--- src/rtl/hazard_forward_unit_pkg.sv ---
// -----------------------------------------------------------------------------
// hazard_forward_unit_pkg
// Shared constants and types for the pipeline hazard/forwarding control block.
//   - FWD_SEL_*  : encodings of the 3:1 operand-mux select lines
//   - state_t    : hazard FSM state encoding
//   - REG_ZERO   : index of the hard-wired zero register (never forwarded)
//   - WAIT_CNT_W : width of the data-memory wait counter
// -----------------------------------------------------------------------------
package hazard_forward_unit_pkg;

    localparam logic [1:0] FWD_SEL_REGFILE = 2'b00;
    localparam logic [1:0] FWD_SEL_WB      = 2'b01;
    localparam logic [1:0] FWD_SEL_MEM     = 2'b10;

    localparam int REG_ZERO   = 0;
    localparam int WAIT_CNT_W = 16;

    typedef enum logic [1:0] {
        RUN       = 2'd0,
        LD_BUBBLE = 2'd1,
        MEM_WAIT  = 2'd2
    } state_t;

endpackage

--- src/rtl/hazard_forward_unit_forward_select.sv ---
// -----------------------------------------------------------------------------
// forward_select
// Purely combinational select generator for one ALU operand mux.
// Ports:
//   rs               in  source register read by the instruction in EX
//   ex_mem_rd        in  destination register of the instruction in MEM
//   ex_mem_reg_write in  MEM instruction writes the register file
//   mem_wb_rd        in  destination register of the instruction in WB
//   mem_wb_reg_write in  WB instruction writes the register file
//   sel              out 00 regfile, 01 WB result, 10 EX/MEM result
// -----------------------------------------------------------------------------
module forward_select
    import hazard_forward_unit_pkg::*;
#(
    parameter int REG_ADDR_W = 5
) (
    input  logic [REG_ADDR_W-1:0] rs,
    input  logic [REG_ADDR_W-1:0] ex_mem_rd,
    input  logic                  ex_mem_reg_write,
    input  logic [REG_ADDR_W-1:0] mem_wb_rd,
    input  logic                  mem_wb_reg_write,
    output logic [1:0]            sel
);

    localparam logic [REG_ADDR_W-1:0] ZERO = REG_ADDR_W'(REG_ZERO);

    logic hit_mem;
    logic hit_wb;

    assign hit_mem = ex_mem_reg_write && (ex_mem_rd != ZERO) && (ex_mem_rd == rs);
    assign hit_wb  = mem_wb_reg_write && (mem_wb_rd != ZERO) && (mem_wb_rd == rs);

    // MEM holds the younger result, so it wins over WB.
    always_comb begin
        sel = FWD_SEL_REGFILE;
        if (hit_mem) begin
            sel = FWD_SEL_MEM;
        end else if (hit_wb) begin
            sel = FWD_SEL_WB;
        end
    end

endmodule

--- src/rtl/hazard_forward_unit.sv ---
// -----------------------------------------------------------------------------
// hazard_forward_unit
// Operand forwarding selects plus stall/bubble/flush control for a 5-stage
// RISC-V pipeline. Forwarding is combinational; load-use bubbles and
// data-memory wait states are sequenced by a 3-state FSM with a saturating
// wait counter that raises a one-cycle mem_timeout pulse.
//
// Ports:
//   clk, reset                      core clock, async active-high reset
//   if_id_rs1/rs2                   sources of the instruction in ID
//   id_ex_rs1/rs2, id_ex_rd         sources/dest of the instruction in EX
//   id_ex_mem_read                  EX instruction is a load
//   ex_branch_taken                 EX resolved a taken branch/jump
//   ex_mem_rd, mem_wb_rd            dests in MEM / WB
//   ex_mem_reg_write, mem_wb_reg_write  write enables in MEM / WB
//   ex_mem_mem_req, mem_ready       data-memory request / completion
//   fwd_a_sel, fwd_b_sel            operand mux selects
//   stall_pc/if_id/id_ex/ex_mem     hold the corresponding register
//   bubble_ex, bubble_wb            insert NOP into ID/EX or MEM/WB
//   flush_if_id                     squash IF/ID
//   mem_timeout                     wait counter reached MEM_TIMEOUT
//   state                           current FSM state (debug)
//   stall_cycles, flush_count, load_use_count
//                                   perf counters, only with HAZARD_PERF_CNT_EN
//
// Optional feature macro: HAZARD_PERF_CNT_EN
//
// Memory handshake: ex_mem_mem_req is the valid side and is held by the MEM
// stage until the access completes; mem_ready completes the access in the
// cycle it is seen together with ex_mem_mem_req. A request that drops while
// waiting is treated as completed.
// -----------------------------------------------------------------------------
module hazard_forward_unit
    import hazard_forward_unit_pkg::*;
#(
    parameter int REG_ADDR_W  = 5,
    parameter int MEM_TIMEOUT = 255,
    parameter int CNT_W       = 32
) (
    input  logic                  clk,
    input  logic                  reset,
    input  logic [REG_ADDR_W-1:0] if_id_rs1,
    input  logic [REG_ADDR_W-1:0] if_id_rs2,
    input  logic [REG_ADDR_W-1:0] id_ex_rs1,
    input  logic [REG_ADDR_W-1:0] id_ex_rs2,
    input  logic [REG_ADDR_W-1:0] id_ex_rd,
    input  logic                  id_ex_mem_read,
    input  logic                  ex_branch_taken,
    input  logic [REG_ADDR_W-1:0] ex_mem_rd,
    input  logic [REG_ADDR_W-1:0] mem_wb_rd,
    input  logic                  ex_mem_reg_write,
    input  logic                  mem_wb_reg_write,
    input  logic                  ex_mem_mem_req,
    input  logic                  mem_ready,
    output logic [1:0]            fwd_a_sel,
    output logic [1:0]            fwd_b_sel,
    output logic                  stall_pc,
    output logic                  stall_if_id,
    output logic                  stall_id_ex,
    output logic                  stall_ex_mem,
    output logic                  bubble_ex,
    output logic                  bubble_wb,
    output logic                  flush_if_id,
    output logic                  mem_timeout,
    output state_t                state
`ifdef HAZARD_PERF_CNT_EN
    ,
    output logic [CNT_W-1:0]      stall_cycles,
    output logic [CNT_W-1:0]      flush_count,
    output logic [CNT_W-1:0]      load_use_count
`endif
);

    localparam logic [REG_ADDR_W-1:0] ZERO       = REG_ADDR_W'(REG_ZERO);
    localparam logic [WAIT_CNT_W-1:0] TIMEOUT_VAL = WAIT_CNT_W'(MEM_TIMEOUT);

    // ------------------------------------------------------------------
    // Forwarding
    // ------------------------------------------------------------------
    logic [1:0] sel_a;
    logic [1:0] sel_b;

    forward_select #(.REG_ADDR_W(REG_ADDR_W)) u_fwd_a (
        .rs               (id_ex_rs1),
        .ex_mem_rd        (ex_mem_rd),
        .ex_mem_reg_write (ex_mem_reg_write),
        .mem_wb_rd        (mem_wb_rd),
        .mem_wb_reg_write (mem_wb_reg_write),
        .sel              (sel_a)
    );

    forward_select #(.REG_ADDR_W(REG_ADDR_W)) u_fwd_b (
        .rs               (id_ex_rs2),
        .ex_mem_rd        (ex_mem_rd),
        .ex_mem_reg_write (ex_mem_reg_write),
        .mem_wb_rd        (mem_wb_rd),
        .mem_wb_reg_write (mem_wb_reg_write),
        .sel              (sel_b)
    );

    // ------------------------------------------------------------------
    // Hazard FSM
    // ------------------------------------------------------------------
    state_t                state_q;
    state_t                state_d;
    logic [WAIT_CNT_W-1:0] wait_q;
    logic [WAIT_CNT_W-1:0] wait_d;

    logic load_use;
    logic mem_stall;
    logic stall_all_c;   // all four stalls plus bubble_wb
    logic stall_front_c; // stall_pc/stall_if_id only (load-use)
    logic bubble_ex_c;
    logic flush_c;
    logic timeout_c;

    assign load_use  = id_ex_mem_read && (id_ex_rd != ZERO) &&
                       ((id_ex_rd == if_id_rs1) || (id_ex_rd == if_id_rs2));
    assign mem_stall = ex_mem_mem_req && !mem_ready;

    always_ff @(posedge clk or posedge reset) begin
        if (reset) begin
            state_q <= RUN;
            wait_q  <= '0;
        end else begin
            state_q <= state_d;
            wait_q  <= wait_d;
        end
    end

    always_comb begin
        state_d       = state_q;
        wait_d        = wait_q;
        stall_all_c   = 1'b0;
        stall_front_c = 1'b0;
        bubble_ex_c   = 1'b0;
        flush_c       = 1'b0;
        case (state_q)
            RUN, LD_BUBBLE: begin
                if (mem_stall) begin
                    stall_all_c = 1'b1;
                    state_d     = MEM_WAIT;
                    wait_d      = WAIT_CNT_W'(1);
                end else if (ex_branch_taken) begin
                    // ID instruction is squashed, so its load-use is moot.
                    flush_c     = 1'b1;
                    bubble_ex_c = 1'b1;
                    state_d     = RUN;
                end else if ((state_q == RUN) && load_use) begin
                    stall_front_c = 1'b1;
                    bubble_ex_c   = 1'b1;
                    state_d       = LD_BUBBLE;
                end else begin
                    state_d = RUN;
                end
            end
            MEM_WAIT: begin
                if (mem_stall) begin
                    // EX is frozen, so a taken branch there waits for RUN.
                    stall_all_c = 1'b1;
                    if (wait_q != TIMEOUT_VAL) begin
                        wait_d = wait_q + WAIT_CNT_W'(1);
                    end
                end else begin
                    wait_d  = '0;
                    state_d = RUN;
                end
            end
            default: begin
                state_d = RUN;
                wait_d  = '0;
            end
        endcase
        // Pulse only on the first cycle the count lands on the limit.
        timeout_c = stall_all_c && (wait_d == TIMEOUT_VAL) && (wait_q != TIMEOUT_VAL);
    end

    // Outputs are forced low while reset is held, independent of inputs.
    assign fwd_a_sel    = reset ? FWD_SEL_REGFILE : sel_a;
    assign fwd_b_sel    = reset ? FWD_SEL_REGFILE : sel_b;
    assign stall_pc     = !reset && (stall_all_c || stall_front_c);
    assign stall_if_id  = !reset && (stall_all_c || stall_front_c);
    assign stall_id_ex  = !reset && stall_all_c;
    assign stall_ex_mem = !reset && stall_all_c;
    assign bubble_wb    = !reset && stall_all_c;
    assign bubble_ex    = !reset && bubble_ex_c;
    assign flush_if_id  = !reset && flush_c;
    assign mem_timeout  = !reset && timeout_c;
    assign state        = state_q;

`ifdef HAZARD_PERF_CNT_EN
    // ------------------------------------------------------------------
    // Saturating performance counters
    // ------------------------------------------------------------------
    localparam logic [CNT_W-1:0] CNT_MAX = '1;

    always_ff @(posedge clk or posedge reset) begin
        if (reset) begin
            stall_cycles   <= '0;
            flush_count    <= '0;
            load_use_count <= '0;
        end else begin
            if (stall_pc && (stall_cycles != CNT_MAX)) begin
                stall_cycles <= stall_cycles + CNT_W'(1);
            end
            if (flush_if_id && (flush_count != CNT_MAX)) begin
                flush_count <= flush_count + CNT_W'(1);
            end
            if ((state_q == RUN) && (state_d == LD_BUBBLE) && (load_use_count != CNT_MAX)) begin
                load_use_count <= load_use_count + CNT_W'(1);
            end
        end
    end
`endif

endmodule

--- config.mk ---
export PLATFORM = asap7
export DESIGN_NAME = hazard_forward_unit
export DESIGN_NICKNAME = d
export VERILOG_FILES = /design/src/rtl/hazard_forward_unit_pkg.sv /design/src/rtl/hazard_forward_unit_forward_select.sv /design/src/rtl/hazard_forward_unit.sv
export SDC_FILE = /design/constraint.sdc
export NUM_CORES = 1
export LEC_CHECK = 0
export BUFFER_PORTS_ARGS = -buffer_cell BUFx3_ASAP7_75t_R
export CAP_MARGIN = 30
export CORE_AREA = 1 1 10.5 6
export CORNER = WC
export CTS_CLUSTER_SIZE = 30
export DETAILED_ROUTE_END_ITERATION = 16
export DIE_AREA = 0 0 11.5 7
export PLACE_DENSITY = 0.86
export SYNTH_ARGS = -nofsm -noshare
export SYNTH_HDL_FRONTEND = slang
export SYNTH_SLANG_ARGS = --single-unit
--- constraint.sdc ---
# times in ps, capacitances in fF
create_clock -name clk -period 940 [get_ports clk]
set_clock_uncertainty 20 [all_clocks]
set_input_delay 0 -clock clk [delete_from_list [all_inputs] [get_ports clk]]
set_output_delay 0 -clock clk [all_outputs]
set_load 3 [all_outputs]
==> results of run 1 <==
[final cells by class]
type | instances | share of cell area
Multi-Input combinational cell | 137 | 0.510
Sequential cell | 18 | 0.214
Timing Repair Buffer | 68 | 0.181
Tap cell | 36 | 0.0330
Inverter | 21 | 0.0298
Tie cell | 18 | 0.0247
Clock buffer | 3 | 0.00687
[synth_stat cells (2+ instances only)]
master,number
XNOR2x2,20
INVx1,19
DFFASRHQNx1,18
OA21x2,11
OR4x1,11
AND4x1,10
OR3x1,10
XOR2x2,10
AO21x1,9
OAI21x1,8
BUFx2,7
NAND2x1,5
NOR2x1,5
AND3x1,4
AND5x1,4
OA211x2,4
OR5x1,4
AND2x2,3
OR2x2,3
OR4x2,3
AO22x2,2
BUFx4f,2
BUFx6f,2
INVx2,2
NOR3x1,2
[per-layer routing]
layer / global-route usage / up-vias
M6: 0 / 0
M2: 0.234 / 1118
M1: - / 808
M4: 0.0348 / 50
M5: 0.0256 / 0
M7: 0 / -
M3: 0.155 / 217
[logic make-up after synthesis]
kind of cell,Yosys count,share of synthesized area
buf+inv,33,0.0834
other cells,1,0.00174
simple gates,69,0.288
xor+xnor,30,0.191
flops,18,0.271
compound gates,38,0.164
[critical path, cell delays in order (launching register included)]
cell and delay, ps:
DFFASRHQNx1 138, OR4x2 100, OR3x2 71, AOI21x1 33, OA211x2 49, AND4x1 44
AND5x1 65, AND5x2 61, BUFx3 31
[stage by stage]
step | util | setup slack, ps
after detailed placement | 0.670 | 343
final | 0.693 | 259
after CTS | 0.693 | 262
after floorplan | - | 406
after global routing | 0.693 | 245
after global placement | 0.670 | 354
[power by group through the flow]
| stage | registers, uW | logic (uW) | clock network (uW) |
|---|---|---|---|
| floorplan | 10.9 | 9.88 | 0 |
| global placement | 11.2 | 14.4 | 0 |
| detailed placement | 11.2 | 14.5 | 0 |
| CTS | 10.8 | 15.1 | 7.87 |
| global route | 10.9 | 15.8 | 8.40 |
| finish | 10.9 | 15.2 | 7.89 |
[final timing paths]
kind	end	cells past startpoint	slack [ps]
worst min-delay path	state[0]$_DFFE_PP0P_	5	8
worst max-delay path	mem_timeout	8	259
worst min register to register	wait_q[12]$_DFF_PP0_	1	86
max in group asynchronous	state[1]$_DFFE_PP0P_	5	837
worst max register to register	wait_q[15]$_DFF_PP0_	6	454
min in group asynchronous	wait_q[0]$_DFF_PP0_	5	18
[registers in the layout (all words and copies together), names as in the netlist]
register,flops
state,2
wait_q,16
==> impl_metrics.csv, run 1 <==
group,metric,value,unit
outcome,status,"complete, no violations",
synth,syn_area,25.2,um^2
setup_path,startpoint,"wait_q[0]$_DFF_PP0_",
synth,synth_warnings,1,
global_route,grt_pass1_vias,2079,
synth,synth_top_cell_by_area,"DFFASRHQNx1",
clocking,htree_num_levels,1,
synth,synth_area_leaders,"DFFASRHQNx1, XNOR2x2, XOR2x2",
pwr,leakage,0.374,uW
worst_hold_path,worstHoldStart,"id_ex_mem_read",
global_route,grt_max_degree,24,
floorplanning,initial_core_util,0.548,
synth,async_reset_ff_frac,1.00,
cells_and_area,layout-drive-gt1-share,0.506,
clocking,cts_made_buffers,3,
sta,hold_violations,0,
pwr,powerDensity,1070,nW/um^2
routing,dr.pass1.iters,2,
routing,wl_m4,97,um
routing,vias,2193,
floorplanning,die-area,80.5,um^2
synth,seq_area_frac_synth,0.271,
sta,holdWs,8.15,ps
cells_and_area,finalNonFillerCells,301,
clocking,cts_setup_buffers,0,
synth,syn_inst,189,
synth,ys_types,36,
synth,syn_avg_cell_area,0.133,um^2
cells_and_area,layout_common_cells,"BUFx3, XNOR2x2, INVx1",
sta,slew_viol_final,0,
clocking,holdBufCountCts,11,
clocking,clock_latency,67,ps
pwr,switchingPower,11.8,uW
synth,synth_top_cell_area_share,0.271,
cells_and_area,syn_to_final_growth,26.3,%
pwr,power_frac_seq,0.320,
worst_hold_path,hold_path.class,"in -> reg",
routing,drtIter0Drc,51,
routing,finalWirelength,595,um
routing,antenna_left,0,
placement,gp_congestion,0.550,
global_route,globalRoute.totalOverflow,0,
flow_run,drv_cap,0,
floorplanning,die_x,11.5,um
setup_path,worstReg2RegStart,"wait_q[0]$_DFF_PP0_",
clocking,post_cts_resized,0,
routing,via_per_inst,7.29,
sta,worst_pin_slew,198,ps
cells_and_area,multi_input_area,16.2,um^2
setup_path,start_kind,"flop",
clocking,cts_sinks,18,
cells_and_area,regArea,6.82,um^2
sta,timing.final.crit_share,0.725,
routing,drc,0,
routing,dr_wl_m3,238,um
pwr,combPwrFrac,0.448,
sta,setup_viol,0,
routing,top_layer_used,"M5",
placement,io_buffers,56,
synth,synthFlopType,"DFFASRHQNx1",
sta,fin_setup_tns,0,ps
cells_and_area,fillerInstances,247,
clocking,cts-root-buf,"BUFx2",
clocking,cts.reportedPaths.clkPinSlew,47,ps
clocking,cts_tree,"done",
pwr,finalPower,33.9,uW
cells_and_area,final_area,31.8,um^2
cells_and_area,nets,310,
global_route,track_usage,0.0913,
setup_path,worst-setup-path-type,"reg -> out",
sta,period_needed,681,ps
floorplanning,die_y,7,um
floorplanning,rows,18,
floorplanning,io_pins,57,
global_route,grt_pass1_wl,961,um
cells_and_area,final_common_cell,"BUFx3",
routing,wl_m2,229,um
pwr,p_sw_frac,0.349,
sta,timing.fmax,1470,MHz
routing,drt-wirelength-per-cell,1.98,um
placement,dp_hpwl,489,um
floorplanning,core-area,45.9,um^2
placement,placed_area,30.8,um^2
placement,dp_cells,287,
setup_path,cp.arrival,661,ps
cells_and_area,n_antenna_cell,0,
pwr,vdd_drop_max,0.000483,V
setup_path,critPathRequiredTime,920,ps
sta,relSlewSlack,0.383,
setup_path,endpoint_kind,"primary output",
clocking,cts_max_path_buffers,2,
pwr,power.share.clock,0.233,
sta,grt_setup_unrepaired,"no",
pwr,p_int,21.7,uW
setup_path,critPathMaxFanout,7,
synth,ys_ff_latch,18,
(Power assumes the default switching activity.)
==> run 2: changes to the inputs <==
--- a/config.mk
+++ b/config.mk
@@ -5,14 +5,15 @@
 export SDC_FILE = /design/constraint.sdc
 export NUM_CORES = 1
 export LEC_CHECK = 0
+export ABC_AREA = 1
 export BUFFER_PORTS_ARGS = -buffer_cell BUFx3_ASAP7_75t_R
 export CAP_MARGIN = 30
-export CORE_AREA = 1 1 10.5 6
+export CORE_AREA = 1 1 12 6.8
 export CORNER = WC
 export CTS_CLUSTER_SIZE = 30
 export DETAILED_ROUTE_END_ITERATION = 16
-export DIE_AREA = 0 0 11.5 7
-export PLACE_DENSITY = 0.86
+export DIE_AREA = 0 0 13 7.8
+export PLACE_DENSITY = 0.78
 export SYNTH_ARGS = -nofsm -noshare
 export SYNTH_HDL_FRONTEND = slang
 export SYNTH_SLANG_ARGS = --single-unit
==> constraint.sdc (replaced) <==
# times in ps, capacitances in fF
create_clock -name clk -period 553 [get_ports clk]
set_clock_uncertainty 20 [all_clocks]
set_input_delay 0 -clock clk [delete_from_list [all_inputs] [get_ports clk]]
set_output_delay 0 -clock clk [all_outputs]
set_load 3 [all_outputs]
==> run 2 against run 1 <==
Against the previous run:
- sequential share of layout area fell by 4.0 points
- clock power rose to 2.9 times the previous value
- largest power group unchanged
- sequential power rose by 66%
- utilization fell by 6.3 points
- first-iteration DRC count fell by 55%
- register-to-register slack got worse by 330 ps
- largest cell class unchanged
- wire length rose by 16%
- critical path type unchanged
- cell count rose by 29%
- via count rose by 12%
- synthesized cell count rose by 28%
==> impl_metrics.csv, run 2 <==
group,metric,value,unit
clocking,cts_sinks,18,
cells_and_area,layout-drive-gt1-share,0.460,
cells_and_area,regMostFlops,"wait_q",
synth,synth_common_cells,"INVx1, NAND2x1, AOI21x1, NOR2x1, DFFASRHQNx1",
sta,worst_pin_slew,166,ps
floorplanning,io_pins,57,
routing,dr.pass1.iters,2,
placement,dp_hpwl,564,um
synth,synthXorXnorAreaFrac,0.163,
floorplanning,die-area,101,um^2
sta,holdWs,1.52,ps
routing,finalWirelength,689,um
sta,hold_violations,0,
floorplanning,die_y,7.80,um
cells_and_area,n_antenna_cell,0,
synth,synth_warnings,1,
placement,io_buffers,56,
clocking,cts_made_buffers,3,
sta,slew_viol_final,0,
global_route,grt_max_degree,14,
routing,dr_wl_m3,257,um
sta,timing.fmax,1820,MHz
placement,dp_cells,353,
setup_path,worst-setup-path-type,"reg -> out",
synth,async_reset_ff_frac,1.00,
synth,seq_area_frac_synth,0.231,
routing,drtIter0Drc,23,
setup_path,start_kind,"flop",
synth,synthFlopType,"DFFASRHQNx1",
sta,grt_setup_unrepaired,"yes",
sta,timing.final.crit_share,0.992,
sta,relSlewSlack,0.480,
flow_run,drv_cap,0,
cells_and_area,finalNonFillerCells,388,
clocking,cts_tree,"done",
routing,via_per_inst,6.35,
cells_and_area,largest_reg_flops,16,
worst_hold_path,hold_path.class,"in -> async",
routing,drt-wirelength-per-cell,1.78,um
floorplanning,die_x,13,um
sta,period_needed,548,ps
synth,syn_avg_cell_area,0.123,um^2
sta,fin_setup_tns,0,ps
global_route,globalRoute.totalOverflow,0,
synth,synth_comb_area_leader,"simple AND/OR/NAND/NOR gates",
synth,syn_inst,241,
synth,ys_ff_latch,18,
pwr,powerDensity,1740,nW/um^2
synth,synth_top_cell_by_area,"DFFASRHQNx1",
sta,setup_viol,0,
cells_and_area,nets,390,
cells_and_area,layout_common_cells,"BUFx3, INVx1, BUFx2",
floorplanning,core-area,62.2,um^2
clocking,cts_max_path_buffers,2,
setup_path,cp.arrival,528,ps
synth,synth_top_cell_area_share,0.231,
routing,drc,0,
routing,vias,2463,
cells_and_area,final_common_cell,"BUFx3",
clocking,htree_num_levels,1,
floorplanning,rows,21,
routing,wl_m4,90,um
cells_and_area,syn_to_final_growth,32.2,%
setup_path,endpoint_kind,"primary output",
synth,synth_most_common_cell,"INVx1",
synth,synthAdderAreaFrac,0,
floorplanning,initial_core_util,0.476,
global_route,grt_pass1_wl,1050,um
global_route,track_usage,0.0821,
synth,synth_compound_area_frac,0.178,
setup_path,critPathRequiredTime,533,ps
clocking,clock_latency,74,ps
placement,gp_congestion,0.595,
routing,antenna_left,0,
pwr,vdd_drop_max,0.00119,V
synth,synth_area_leaders,"DFFASRHQNx1, XOR2x2, AOI21x1",
global_route,grt_pass1_vias,2217,
routing,top_layer_used,"M5",
clocking,cts-root-buf,"BUFx4",
synth,ys_types,31,
setup_path,critPathMaxFanout,4,
clocking,cts.reportedPaths.clkPinSlew,33,ps
pwr,leakage,0.477,uW
synth,yosys.area_share.simple,0.341,
outcome,status,"complete, no violations",
routing,wl_m2,292,um
synth,syn_area,29.6,um^2
[run 2: cell types whose count changed in the layout (fill, tap and decap cells not counted), sizes merged, moves of 10 or more]
cell,before,now
OR4,14,2
AOI21,1,22
NAND2,6,33
NOR2,5,26
OA21,11,1
BUF,71,95
INV,21,41
[run 2: worst paths after layout]
check	from	end	slack (ps)	depth (start not counted)
min in group clk	mem_ready	wait_q[0]$_DFF_PP0_	12	6
max in group asynchronous	reset	state[0]$_DFFE_PP0P_	384	5
setup / recovery	wait_q[8]$_DFF_PP0_	mem_timeout	5	11
hold reg to reg	wait_q[2]$_DFF_PP0_	wait_q[2]$_DFF_PP0_	115	3
hold / removal	reset	wait_q[2]$_DFF_PP0_	2	4
setup reg to reg	wait_q[8]$_DFF_PP0_	wait_q[4]$_DFF_PP0_	120	10
[run 2: power breakdown]
part	internal, uW	switching, uW	total [uW]	leakage [uW]
clock network	12.4	10.0	22.5	0.00825
registers	17.6	0.464	18.1	0.0333
logic	15.3	11.8	27.5	0.435
[run 2: through the flow]
step / setup WS, ps / util / total power [uW] / area, um^2
2_1_floorplan: 115 / - / 35.1 / 30.3
3_3_place_gp: 64.8 / 0.581 / 44.4 / 36.1
3_5_place_dp: 55.6 / 0.581 / 44.6 / 36.1
4_1_cts: 0.966 / 0.616 / 68.2 / 38.3
5_1_grt: -11.8 / 0.629 / 70.3 / 39.1
6_report: 4.51 / 0.629 / 68.1 / 39.1
[run 2: per-layer routing]
| metal | track usage | vias to the layer above |
|---|---|---|
| M7 | 0 | - |
| M2 | 0.233 | 1276 |
| M3 | 0.125 | 183 |
| M1 | - | 953 |
| M6 | 0 | 0 |
| M5 | 0.0272 | 0 |
| M4 | 0.0210 | 51 |
[run 2: area by class of cell]
| type | instances | area (um^2) |
|---|---|---|
| clock buffers | 4 | 0.481 |
| inverters | 41 | 1.91 |
| tie cells | 18 | 0.787 |
| flip-flops and latches | 18 | 6.82 |
| multi-input cells | 174 | 20.3 |
| fillers | 326 | 23.0 |
| repair buffers | 91 | 7.60 |
| well taps | 42 | 1.22 |
[run 2: worst max-delay path, stage by stage, from the launching register on]
cell and delay, ps:
DFFASRHQNx1 122, NOR2x1 52, NAND3x1 39, INVx1 22, AND2x2 37, AOI21x1 21
AOI21x1 22, NAND2x1 24, NOR2x1 23, NAND3x1 35, NOR2x2 24, BUFx6f 30
[run 2: cell families (layout without fill, tap and decap cells)]
kind of cell,after synthesis,after routing
XOR/XNOR,30,30
AO/OA/AOI/OAI,46,46
buffers and inverters,48,136
flip-flops,18,18
other,1,18
AND/OR/NAND/NOR,98,98
[run 2: what timing repair did]
action | 4_1_cts | 5_1_grt
resized for setup | 2 | 5
setup endpoints to repair | 1 | 1
setup buffers | 13 | 9
endpoints found under the hold margin | 11 | 0
hold buffers | 9 | 0
pin swaps | 2 | 11
